`src/rtl/cc_cond_unit.sv`:
```
// Y86-64 condition-code register with jXX/cmovXX condition evaluation and a
// one-deep shadow snapshot used to roll back speculative flag updates.
module cc_cond_unit #(
    parameter int unsigned FWD = 0
) (
    input  logic       clk,
    input  logic       rst,
    input  logic       set_cc,
    input  logic       stall,
    input  logic       ZF_in,
    input  logic       SF_in,
    input  logic       OF_in,
    input  logic       snap,
    input  logic       restore,
    input  logic [3:0] ifun,
    output logic [2:0] CC,
    output logic       Cnd,
    output logic       cond_err,
    output logic       shadow_valid,
    output logic       restore_err
);

    localparam logic [2:0] CcReset = 3'b100;

    logic [2:0] cc_q, cc_d;
    logic [2:0] shadow_q, shadow_d;
    logic       sv_q, sv_d;
    logic       rerr_q, rerr_d;

    logic [2:0] flags_in;
    logic       restore_ok;
    logic       use_fwd;
    logic [2:0] f;
    logic       zf, x;

    assign flags_in   = {ZF_in, SF_in, OF_in};
    assign restore_ok = restore & sv_q;

    always_comb begin
        cc_d     = cc_q;
        shadow_d = shadow_q;
        sv_d     = sv_q;
        rerr_d   = 1'b0;
        if (!stall) begin
            if (restore_ok) begin
                cc_d = shadow_q;
                sv_d = 1'b0;
            end else begin
                if (set_cc) begin
                    cc_d = flags_in;
                end
                if (restore) begin
                    rerr_d = 1'b1;
                end
            end
            // Shadow always captures the pre-edge flags, so snap+restore swaps.
            if (snap) begin
                shadow_d = cc_q;
                sv_d     = 1'b1;
            end
        end
    end

    always_ff @(posedge clk) begin
        if (rst) begin
            cc_q     <= CcReset;
            shadow_q <= CcReset;
            sv_q     <= 1'b0;
            rerr_q   <= 1'b0;
        end else begin
            cc_q     <= cc_d;
            shadow_q <= shadow_d;
            sv_q     <= sv_d;
            rerr_q   <= rerr_d;
        end
    end

    // Forwarding only when the incoming flags are actually what CC will hold next.
    assign use_fwd = (FWD != 0) && set_cc && !stall && !restore_ok;
    assign f       = use_fwd ? flags_in : cc_q;
    assign zf      = f[2];
    assign x       = f[1] ^ f[0];

    always_comb begin
        Cnd      = 1'b0;
        cond_err = 1'b0;
        case (ifun)
            4'd0:    Cnd = 1'b1;
            4'd1:    Cnd = x | zf;
            4'd2:    Cnd = x;
            4'd3:    Cnd = zf;
            4'd4:    Cnd = ~zf;
            4'd5:    Cnd = ~x;
            4'd6:    Cnd = ~x & ~zf;
            default: cond_err = 1'b1;
        endcase
    end

    assign CC           = cc_q;
    assign shadow_valid = sv_q;
    assign restore_err  = rerr_q;

endmodule

```
`config.mk`:
```
export PLATFORM = asap7
export DESIGN_NAME = cc_cond_unit
export DESIGN_NICKNAME = d
export VERILOG_FILES = /design/src/rtl/cc_cond_unit.sv
export SDC_FILE = /design/constraint.sdc
export NUM_CORES = 1
export LEC_CHECK = 0
export BUFFER_PORTS_ARGS = -buffer_cell BUFx2_ASAP7_75t_R
export CAP_MARGIN = 5
export CORE_AREA = 1 1 5.1 5.3
export CORNER = TC
export CTS_BUF_LIST = BUFx8_ASAP7_75t_R BUFx16f_ASAP7_75t_R
export DETAILED_ROUTE_END_ITERATION = 7
export DIE_AREA = 0 0 6.1 6.3
export GPL_ROUTABILITY_DRIVEN = 0
export PLACE_DENSITY = 0.77
export SYNTH_ARGS = -nofsm -noshare
export SYNTH_HDL_FRONTEND = slang
export SYNTH_SLANG_ARGS = --single-unit
```
`constraint.sdc`:
```
# times in ps, capacitances in fF
create_clock -name clk -period 470 [get_ports clk]
set_input_delay 47 -clock clk [delete_from_list [all_inputs] [get_ports clk]]
set_output_delay 47 -clock clk [all_outputs]
set_load 1 [all_outputs]
```
Yosys cells after proc, flatten, opt, wreduce, memory -nomap -nowiden --
Cells that the tools add are included.
Storage, ports and cells: register bits 8
Cells by class: equal/unequal tests 6, mux-type cells 7, bitwise gates (word level) 7, reduce and logical (&&, ||, !) cells 8
Operators by type and width (count):
- 4-bit by 3-bit equality test with 1-bit output (second input constant) | 3
- 4-bit by 2-bit equality test with 1-bit output (second input constant) | 2
- 1-bit one-hot mux with 7 select lines | 1
- 7-bit OR reduction | 1
- 3-bit two-way mux | 2
- 2-bit AND reduction | 3
- 4-bit by 1-bit equality test with 1-bit output (second input constant) | 1
- 4-bit logical NOT | 1
- 1-bit two-way mux | 4
- 2-bit nonzero test | 2
- 1-bit NOT | 3
- 3-bit OR reduction | 1
- 1-bit AND | 2
- 1-bit bitwise OR | 1
- 1-bit XOR | 1

Logic depth before layout (Yosys ltp) --
Gate-level depths: netlist of the first run.
depth after elaboration 4, mapped depth 4, mapped depth without buffers 4

Worst setup path before layout of the first run --
OpenSTA, ideal clock, no wires.
path kind register to output, from register cc_q[0], in the netlist CC[0], to output port Cnd, arrival time 160.0 ps, data required time 423.0 ps, setup slack 263.0 ps, stages on the path, launching flop included 5, buffers on the path 0, cells stage by stage DFFHQNx1 XNOR2x2 AND3x1 OA22x2 OA31x2
Between the ends: word-level cells in the longest chain between the ends 4, elaborated cells between the ends (all ways) 5, those cells by class mux: 1; bitwise: 4
Ends and longest elaborated chain:
- start: declaration | line 25 | logic [2:0] cc_q, cc_d;
- start signal: assignment | line 66 | cc_q <= CcReset;
- 1-bit XOR (*) | line 82 | assign x = f[1] ^ f[0];
- 1-bit NOT | line 93, 94
- 1-bit AND | line 94 | 4'd6: Cnd = ~x & ~zf;
- 1-bit one-hot mux with 7 select lines (*) | line 87 | case (ifun)
- end: declaration | line 17 | output logic Cnd,
Every way passes the cells marked *; elsewhere a longest branch is shown, timed or not.

Worst setup path in the final report of the first run --
Same ends and word-level chain as after synthesis.

==> impl_metrics.env, run 1 <==
export IMPL_status="completed"
export IMPL_cts_hold_buffers=0
export IMPL_cp_data_arrival_time_ps=227
export IMPL_final_instance_count_excl_fill=111
export IMPL_synth_main_ff_cell="DFFHQNx1"
export IMPL_syn_nets=72
export IMPL_fin_tns_setup_ps=0
export IMPL_yosys_area_top_type="DFFHQNx1"
export IMPL_syn_area_um2=6.838
export IMPL_fmax_mhz=3656
export IMPL_viasPerCell=5.351
export IMPL_endpoint="Cnd"
export IMPL_finClkSkew_ps=0.7042
export IMPL_crit_family="flip-flops"
export IMPL_fp_dieH_um=6.300
export IMPL_max_cap_viol_count=0
export IMPL_cts_buffers_inserted=3
export IMPL_post_route_worst_setup_slack_ps=196.5
export IMPL_ir_worst_vdd_mv=1.445
export IMPL_ios=20
export IMPL_path_buf_inv=1
export IMPL_grt_overflow_total=0
export IMPL_grt_pass1_wl_um=240
export IMPL_grt_max_degree=8
export IMPL_finalPower_w=0.00006448
export IMPL_setup_viol_count_final=0
export IMPL_period_needed_ps=273.5
export IMPL_worst_pin_slew_ps=60.93
export IMPL_routedWlPerCell_um=1.252
export IMPL_clock_sinks=8
export IMPL_synth_cell_types=17
export IMPL_clock_latency_ps=41
export IMPL_place_inst=108
export IMPL_syn_inst=59
export IMPL_port_buffers=19
export IMPL_clock_path_buffers=2
export IMPL_critical_path_depth=5
export IMPL_reg2reg_to="CC[1]"
export IMPL_core_area_um2=16.40
export IMPL_crit_path_end_kind="output pin"
export IMPL_timing_slew_headroom_pct=80.96
export IMPL_worstSetupStartpoint="CC[0]"
export IMPL_htreeDepth=1
export IMPL_rsz0062_at_grt="no"
export IMPL_synth_top_area_share_pct=34.12
export IMPL_drc_errors=0
export IMPL_drtIter0Drc=10
export IMPL_die_w_um=6.100
export IMPL_pre_cts_slack_ps=240.9
export IMPL_ys_top_cells_by_area="DFFHQNx1, AND3x1, INVx1"
export IMPL_n_antenna_cell=0
export IMPL_ys_ff_latch=8
export IMPL_drive_gt1_share_pct=43.21
export IMPL_synth_area_per_cell_um2=0.1159
export IMPL_ant_nets=0
export IMPL_fin_util_pct=58.67
export IMPL_grt_pass1_vias=601
export IMPL_cp_slowest_cell="DFFHQNx1"
export IMPL_crit_fanout=3
export IMPL_synthArstFlopShare_pct=0
export IMPL_num_rows=15
export IMPL_nNetsFinal=96
export IMPL_yosysMostFrequentCell="INVx1"
export IMPL_synth_seq_area_share_pct=34.12
export IMPL_critPathLaunchType="register"
export IMPL_initial_utilization_pct=41.69
export IMPL_area_delta_synth_final_pct=40.73
export IMPL_leakage_nw=7.761
export IMPL_grt_use_total_pct=5.155
export IMPL_final_hold_violation_count=0
export IMPL_slew_violations=0
export IMPL_die_area_um2=38.43
export IMPL_ctsResizeCount=0
export IMPL_ys_warnings_count=1
export IMPL_dpl_hpwl_um=113.6
export IMPL_r2r_start="shadow_valid"
export IMPL_drtPass1Iterations=2
export IMPL_powerDensity_mw_per_mm2=6701
export IMPL_vias=594
export IMPL_max_stage_delay_ps=55
export IMPL_worst_r2r_cell_count=4
export IMPL_cts_root_buf="BUFx8"
export IMPL_clkTransAtPathRegs_ps=10
export IMPL_drt_total_wl_um=139
export IMPL_post_route_period_util_pct=58.20
export IMPL_hold_class="input pin to register"
export IMPL_critPathKind="register to output pin"
export IMPL_path_cells="XNOR2x2 > AND3x1 > OA22x2 > OA31x2 > BUFx2"
export IMPL_required_ps=423
export IMPL_rrSetupSlack_ps=276
export IMPL_cts_setup_buffers=0
export IMPL_synth_common_cells="INVx1, AND3x1, DFFHQNx1"
export IMPL_cts_tree="built"
[cell usage in the layout (no fill, tap or decap), types with 2 or more instances in the layout]
cell,netlist,routed
AND3x1,8,8
AO21x1,5,5
AOI21x1,3,3
BUFx2,0,19
BUFx8,0,3
DFFHQNx1,8,8
INVx1,13,13
NAND2x1,2,2
NOR2x1,2,2
OA211x2,4,4
OA21x2,4,4
OR4x1,3,3
[worst register-to-register path, delay by kind of cell (launching register included)]
family	cells	stage delay [ps]
simple gates	1	39
buf+inv	1	19
compound gates	2	59
flops	1	72
[kinds of logic after synthesis]
family / after synthesis / synth area share, %
AOI/OAI and AO/OA: 19 / 31.34
and+or+nand+nor: 17 / 22.60
buffers and inverters: 14 / 9.595
xor gates and xnor gates: 1 / 2.345
DFF: 8 / 34.12
[worst min-delay path by stage]
| stage | depth (start not counted) | start | slack [ps] | to |
|---|---|---|---|---|
| detailed placement | 2 | rst | 64 | shadow_valid |
| CTS | 2 | rst | 19 | shadow_valid |
| floorplan | 1 | rst | 42 | shadow_valid |
| global placement | 2 | rst | 63 | shadow_valid |
| finish | 2 | rst | 19 | shadow_valid |
| global route | 2 | rst | 19 | shadow_valid |
[power by group]
part | switching [W] | internal (W)
Sequential | 0.00000100 | 0.0000218
Combinational | 0.00000583 | 0.00000678
Clock | 0.00000753 | 0.0000215
Total | 0.0000144 | 0.0000501
[through the flow]
stage	hold WS, ps	instance area [um^2]
4_1_cts	19.19	9.623
5_1_grt	19.35	9.623
3_3_place_gp	63.38	9.098
2_1_floorplan	41.71	6.838
3_5_place_dp	63.78	9.098
6_report	19.28	9.623
[cell type report]
cell class | instances | area [um^2]
Inverter | 14 | 0.6561
Clock buffer | 3 | 0.5249
Tap cell | 30 | 0.8748
Timing Repair Buffer | 19 | 1.385
Multi-Input combinational cell | 37 | 3.849
Sequential cell | 8 | 2.333
Fill cell | 102 | 6.780
[sequential cells by signal (all words and copies together), names as in the netlist]
signal and flops:
CC 3, restore_err 1, shadow_q 3, shadow_valid 1
[layer usage]
| metal | GRT usage [%] | part of all wire, % | routed length, um | vias up |
|---|---|---|---|---|
| M1 | - | - | - | 248 |
| M2 | 8.905 | 34 | 47 | 301 |
| M3 | 9.194 | 45 | 63 | 32 |
| M4 | 3.899 | 14 | 19 | 13 |
| M5 | 3.700 | 6.5 | 9 | 0 |
| M6 | 0 | 0 | 0 | 0 |
| M7 | 0 | 0 | 0 | - |
Power figures use the tool's default switching activity.
==> inputs of run 2 (changes only) <==
- PLACE_DENSITY: 0.77 -> 0.79
- clock period: 470 -> 230 ps (I/O delays scaled with it)
==> run 2 against run 1 <==
Effect of this change:
- flip-flop and latch count is the same
- critical path type unchanged
- critical endpoint unchanged
- die area did not move
- final cell count rose by 2.7%
- cell area increased by 2.7%
- the run now ends with negative setup slack unresolved
==> impl_metrics.env, run 2 (same netlist as run 1, synthesis figures left out) <==
export IMPL_status="complete, but fails checks"
export IMPL_violations="negative setup slack"
export IMPL_crit_path_end_kind="output pin"
export IMPL_grt_pass1_vias=612
export IMPL_htreeDepth=1
export IMPL_post_route_period_util_pct=108.7
export IMPL_critPathLaunchType="register"
export IMPL_cts_root_buf="BUFx8"
export IMPL_timing_slew_headroom_pct=81.06
export IMPL_rsz0062_at_grt="yes"
export IMPL_ios=20
export IMPL_clock_latency_ps=41
export IMPL_drc_errors=0
export IMPL_port_buffers=19
export IMPL_die_w_um=6.100
export IMPL_clock_path_buffers=2
export IMPL_fmax_mhz=4001
export IMPL_max_cap_viol_count=0
export IMPL_initial_utilization_pct=41.69
export IMPL_nNetsFinal=99
export IMPL_mostFrequentLayoutCells="BUFx2, INVx1, DFFHQNx1, AND3x1, AO21x1"
export IMPL_drive_gt1_share_pct=45.24
export IMPL_grt_max_degree=8
export IMPL_drtIter0Drc=9
export IMPL_final_hold_violation_count=0
export IMPL_grt_use_total_pct=4.961
export IMPL_critPathKind="register to output pin"
export IMPL_drt_total_wl_um=137
export IMPL_dpl_hpwl_um=116.5
export IMPL_crit_fanout=3
export IMPL_slew_violations=0
export IMPL_r2r_start="shadow_valid"
export IMPL_required_ps=207
export IMPL_fp_dieH_um=6.300
export IMPL_vias=596
export IMPL_post_route_worst_setup_slack_ps=-19.91
export IMPL_grt_pass1_wl_um=234
export IMPL_final_instance_count_excl_fill=114
export IMPL_ir_worst_vdd_mv=3.661
export IMPL_n_antenna_cell=0
export IMPL_period_needed_ps=249.9
export IMPL_worstSetupStartpoint="CC[0]"
export IMPL_grt_overflow_total=0
export IMPL_clock_sinks=8
export IMPL_placed_cell_area_um2=9.098
export IMPL_drtPass1Iterations=2
export IMPL_clkTransAtPathRegs_ps=10
export IMPL_place_inst=108
export IMPL_setup_viol_count_final=1
export IMPL_viasPerCell=5.228
export IMPL_ant_nets=0
export IMPL_hold_class="input pin to register"
export IMPL_cp_data_arrival_time_ps=227
export IMPL_mostFrequentLayoutCell="BUFx2"
export IMPL_area_delta_synth_final_pct=44.56
export IMPL_finClkSkew_ps=0.6108
export IMPL_powerDensity_mw_per_mm2=13440
export IMPL_num_rows=15
export IMPL_min_delay_start="rst"
export IMPL_routedWlPerCell_um=1.202
export IMPL_cts_buffers_inserted=3
export IMPL_final_cell_area_um2=9.885
export IMPL_leakage_nw=8.171
export IMPL_core_area_um2=16.40
export IMPL_cts_tree="built"
export IMPL_worst_pin_slew_ps=60.61
export IMPL_die_area_um2=38.43
-- run 2: timing repair --
action,CTS,global route
hold buffers,1,0
setup buffers,2,0
setup endpoints to repair,1,1
endpoints found under the hold margin,1,0
resized for setup,1,0
pin swaps,1,1
-- run 2: layout make-up --
class                      count  area (um^2)
fill                         101        6.517
multi-input combinational     37        3.849
clock buffer                   3       0.5249
tap                           30       0.8748
timing repair buffer          22        1.648
sequential                     8        2.333
inverter                      14       0.6561
-- run 2: metrics by stage --
step                 power (W)  setup TNS, ps  hold WS (ps)  worst slack [ps]  util (%)
finish               0.0001329         -19.91         10.48            -19.91     60.27
global route         0.0001372         -23.60         12.07            -23.60     60.27
CTS                  0.0001334         -19.46         9.939            -19.46     60.27
detailed placement  0.00007342              0         38.99             22.90     55.47
global placement    0.00007304              0         39.31             27.21     55.47
floorplan           0.00006366              0         17.71             44.06         -
-- run 2: worst paths after layout --
path                            cells past startpoint            to  slack [ps]
worst max-delay path                                5           Cnd         -20
worst min-delay path                                3  shadow_valid          10
worst max register to register                      4         CC[1]          36
worst min register to register                      2   shadow_q[2]          66
-- run 2: worst max-delay path, stage by stage, from the launching register on --
cell and delay, ps:
DFFHQNx1 55, XNOR2x2 43, AND3x1 18, OA22x2 27, OA31x2 24, BUFx3 18
-- run 2: metal layers --
layer	GRT usage [%]	vias up	wire [um]
M1	-	254	-
M2	9.091	290	49
M3	8.544	39	58
M4	3.440	13	18
M5	3.700	0	10
M6	0	0	0
M7	0	-	0
-- run 2: power by group --
part	switching [W]	internal [W]	leakage, nW
Sequential	0.00000200	0.0000446	1.78
Clock	0.0000149	0.0000440	0.716
Combinational	0.0000123	0.0000151	5.68
==> inputs of run 3 (changes only) <==
==> constraint.sdc (replaced) <==
# times in ps, capacitances in fF
create_clock -name clk -period 230 [get_ports clk]
set_input_delay 34.5 -clock clk [delete_from_list [all_inputs] [get_ports clk]]
set_output_delay 34.5 -clock clk [all_outputs]
set_load 1 [all_outputs]
==> run 3 against run 2 <==
Effect of this change:
- the run still ends with negative setup slack unresolved
- global-route usage hardly changed
- hold slack lost 4.0 ps
- non-clock buffer count fell by 1
- combinational power fell by 1%
- clock-buffer cell count did not move
- via count decreased by 2.3%
- largest power group unchanged
==> impl_metrics.env, run 3 (same netlist as run 1, synthesis figures left out) <==
export IMPL_status="complete, but fails checks"
export IMPL_violations="negative setup slack"
export IMPL_worst_r2r_cell_count=4
export IMPL_whs_path_depth=2
export IMPL_cts_tree="built"
export IMPL_drtIter0Drc=8
export IMPL_reg2reg_to="CC[1]"
export IMPL_num_rows=15
export IMPL_ios=20
export IMPL_critPathKind="register to output pin"
export IMPL_final_hold_violation_count=0
export IMPL_worstSetupStartpoint="CC[0]"
export IMPL_clock_latency_ps=41
export IMPL_post_route_worst_setup_slack_ps=-30.59
export IMPL_switching_share_pct=21.94
export IMPL_drt_total_wl_um=135
export IMPL_min_delay_worst_endpoint="shadow_valid"
export IMPL_final_cell_area_um2=9.812
export IMPL_holdWs_ps=6.522
export IMPL_finalPower_w=0.0001325
export IMPL_wl_m3_um=58
export IMPL_grt_use_total_pct=4.922
export IMPL_powerDensity_mw_per_mm2=13510
export IMPL_period_needed_ps=260.6
export IMPL_grt_overflow_total=0
export IMPL_initial_utilization_pct=41.69
export IMPL_grt_max_degree=8
export IMPL_cp_slowest_cell="DFFHQNx1"
export IMPL_finClkSkew_ps=0.6113
export IMPL_htreeDepth=1
export IMPL_rsz0062_at_grt="yes"
export IMPL_wl_m4_um=18
export IMPL_cp_data_arrival_time_ps=226
export IMPL_hold_class="input pin to register"
export IMPL_crit_path_end_kind="output pin"
export IMPL_r2r_start="shadow_valid"
export IMPL_required_ps=196
export IMPL_placed_cell_area_um2=9.098
export IMPL_max_cap_viol_count=0
export IMPL_wl_m2_um=48
export IMPL_clock_sinks=8
export IMPL_fin_tns_setup_ps=-30.59
export IMPL_clkTransAtPathRegs_ps=10
export IMPL_drtPass1Iterations=2
export IMPL_vias=582
export IMPL_core_area_um2=16.40
export IMPL_slew_violations=0
export IMPL_nNetsFinal=98
export IMPL_grt_pass1_wl_um=231
export IMPL_highest_layer="M5"
export IMPL_n_antenna_cell=0
export IMPL_timing_slew_headroom_pct=81.06
export IMPL_mostFrequentLayoutCell="BUFx2"
export IMPL_fp_dieH_um=6.300
export IMPL_switching_power_w=0.00002908
export IMPL_ant_nets=0
export IMPL_leakage_nw=8.103
export IMPL_die_area_um2=38.43
export IMPL_ir_worst_vdd_mv=3.657
export IMPL_pre_cts_slack_ps=11.40
export IMPL_mostFrequentLayoutCells="BUFx2, INVx1, DFFHQNx1, AND3x1, AO21x1"
export IMPL_path_cells="XNOR2x2 > AND3x1 > OA22x2 > OA31x2 > BUFx3"
export IMPL_critPathLaunchType="register"
export IMPL_pwr_share_comb_pct=20.5
export IMPL_post_route_period_util_pct=113.3
export IMPL_internal_power_w=0.0001035
export IMPL_dpl_hpwl_um=116.5
export IMPL_p_clk_share_pct=44.4
export IMPL_viasPerCell=5.150
export IMPL_crit_fanout=3
export IMPL_crit_family="flip-flops"
export IMPL_die_w_um=6.100
export IMPL_port_buffers=19
export IMPL_min_delay_start="rst"
export IMPL_grt_pass1_vias=607
export IMPL_drc_errors=0
export IMPL_clock_path_buffers=2
export IMPL_drive_gt1_share_pct=44.58
export IMPL_cts_root_buf="BUFx8"
export IMPL_max_stage_delay_ps=55
export IMPL_area_delta_synth_final_pct=43.50
export IMPL_fmax_mhz=3838
export IMPL_path_buf_inv=1
export IMPL_worst_pin_slew_ps=60.61
export IMPL_setup_viol_count_final=1
export IMPL_cts_buffers_inserted=3
export IMPL_routedWlPerCell_um=1.195
export IMPL_rrSetupSlack_ps=36
export IMPL_p_seq_share_pct=35.1
[run 3: repair_timing]
item / 4_1_cts / 5_1_grt
hold buffers: 0 / 0
pin swaps: 1 / 1
setup buffers: 2 / 0
endpoints found under the setup margin: 1 / 1
resized for setup: 1 / 0
[run 3: how the worst max path moves through the flow]
| stage | to | slack (ps) | depth (start not counted) |
|---|---|---|---|
| 3_5_place_dp | Cnd | 11 | 5 |
| 4_1_cts | Cnd | -31 | 5 |
| 6_report | Cnd | -31 | 5 |
| 3_3_place_gp | Cnd | 16 | 5 |
| 2_1_floorplan | Cnd | 35 | 4 |
| 5_1_grt | Cnd | -35 | 5 |
[run 3: per-stage QoR]
stage / instances / util (%)
final: 113 / 59.82
after global routing: 113 / 59.82
after CTS: 113 / 59.82
after detailed placement: 108 / 55.47
after global placement: 108 / 55.47
after floorplan: 59 / -
[run 3: per-layer routing]
metal	track usage, %	vias to the layer above
M3	8.462	36
M2	9.091	281
M6	0	0
M7	0	-
M4	3.440	13
M5	3.591	0
M1	-	252
[run 3: final cells by class]
class	instances	area, um^2
Fill cell	101	6.590
Multi-Input combinational cell	37	3.849
Sequential cell	8	2.333
Timing Repair Buffer	21	1.575
Tap cell	30	0.8748
Inverter	14	0.6561
Clock buffer	3	0.5249
[run 3: power by group through the flow]
stage	Combinational (W)	Sequential, W	Clock, W
floorplan	0.0000164	0.0000473	0
global placement	0.0000256	0.0000474	0
detailed placement	0.0000259	0.0000476	0
CTS	0.0000273	0.0000466	0.0000592
global route	0.0000286	0.0000467	0.0000616
finish	0.0000271	0.0000466	0.0000589
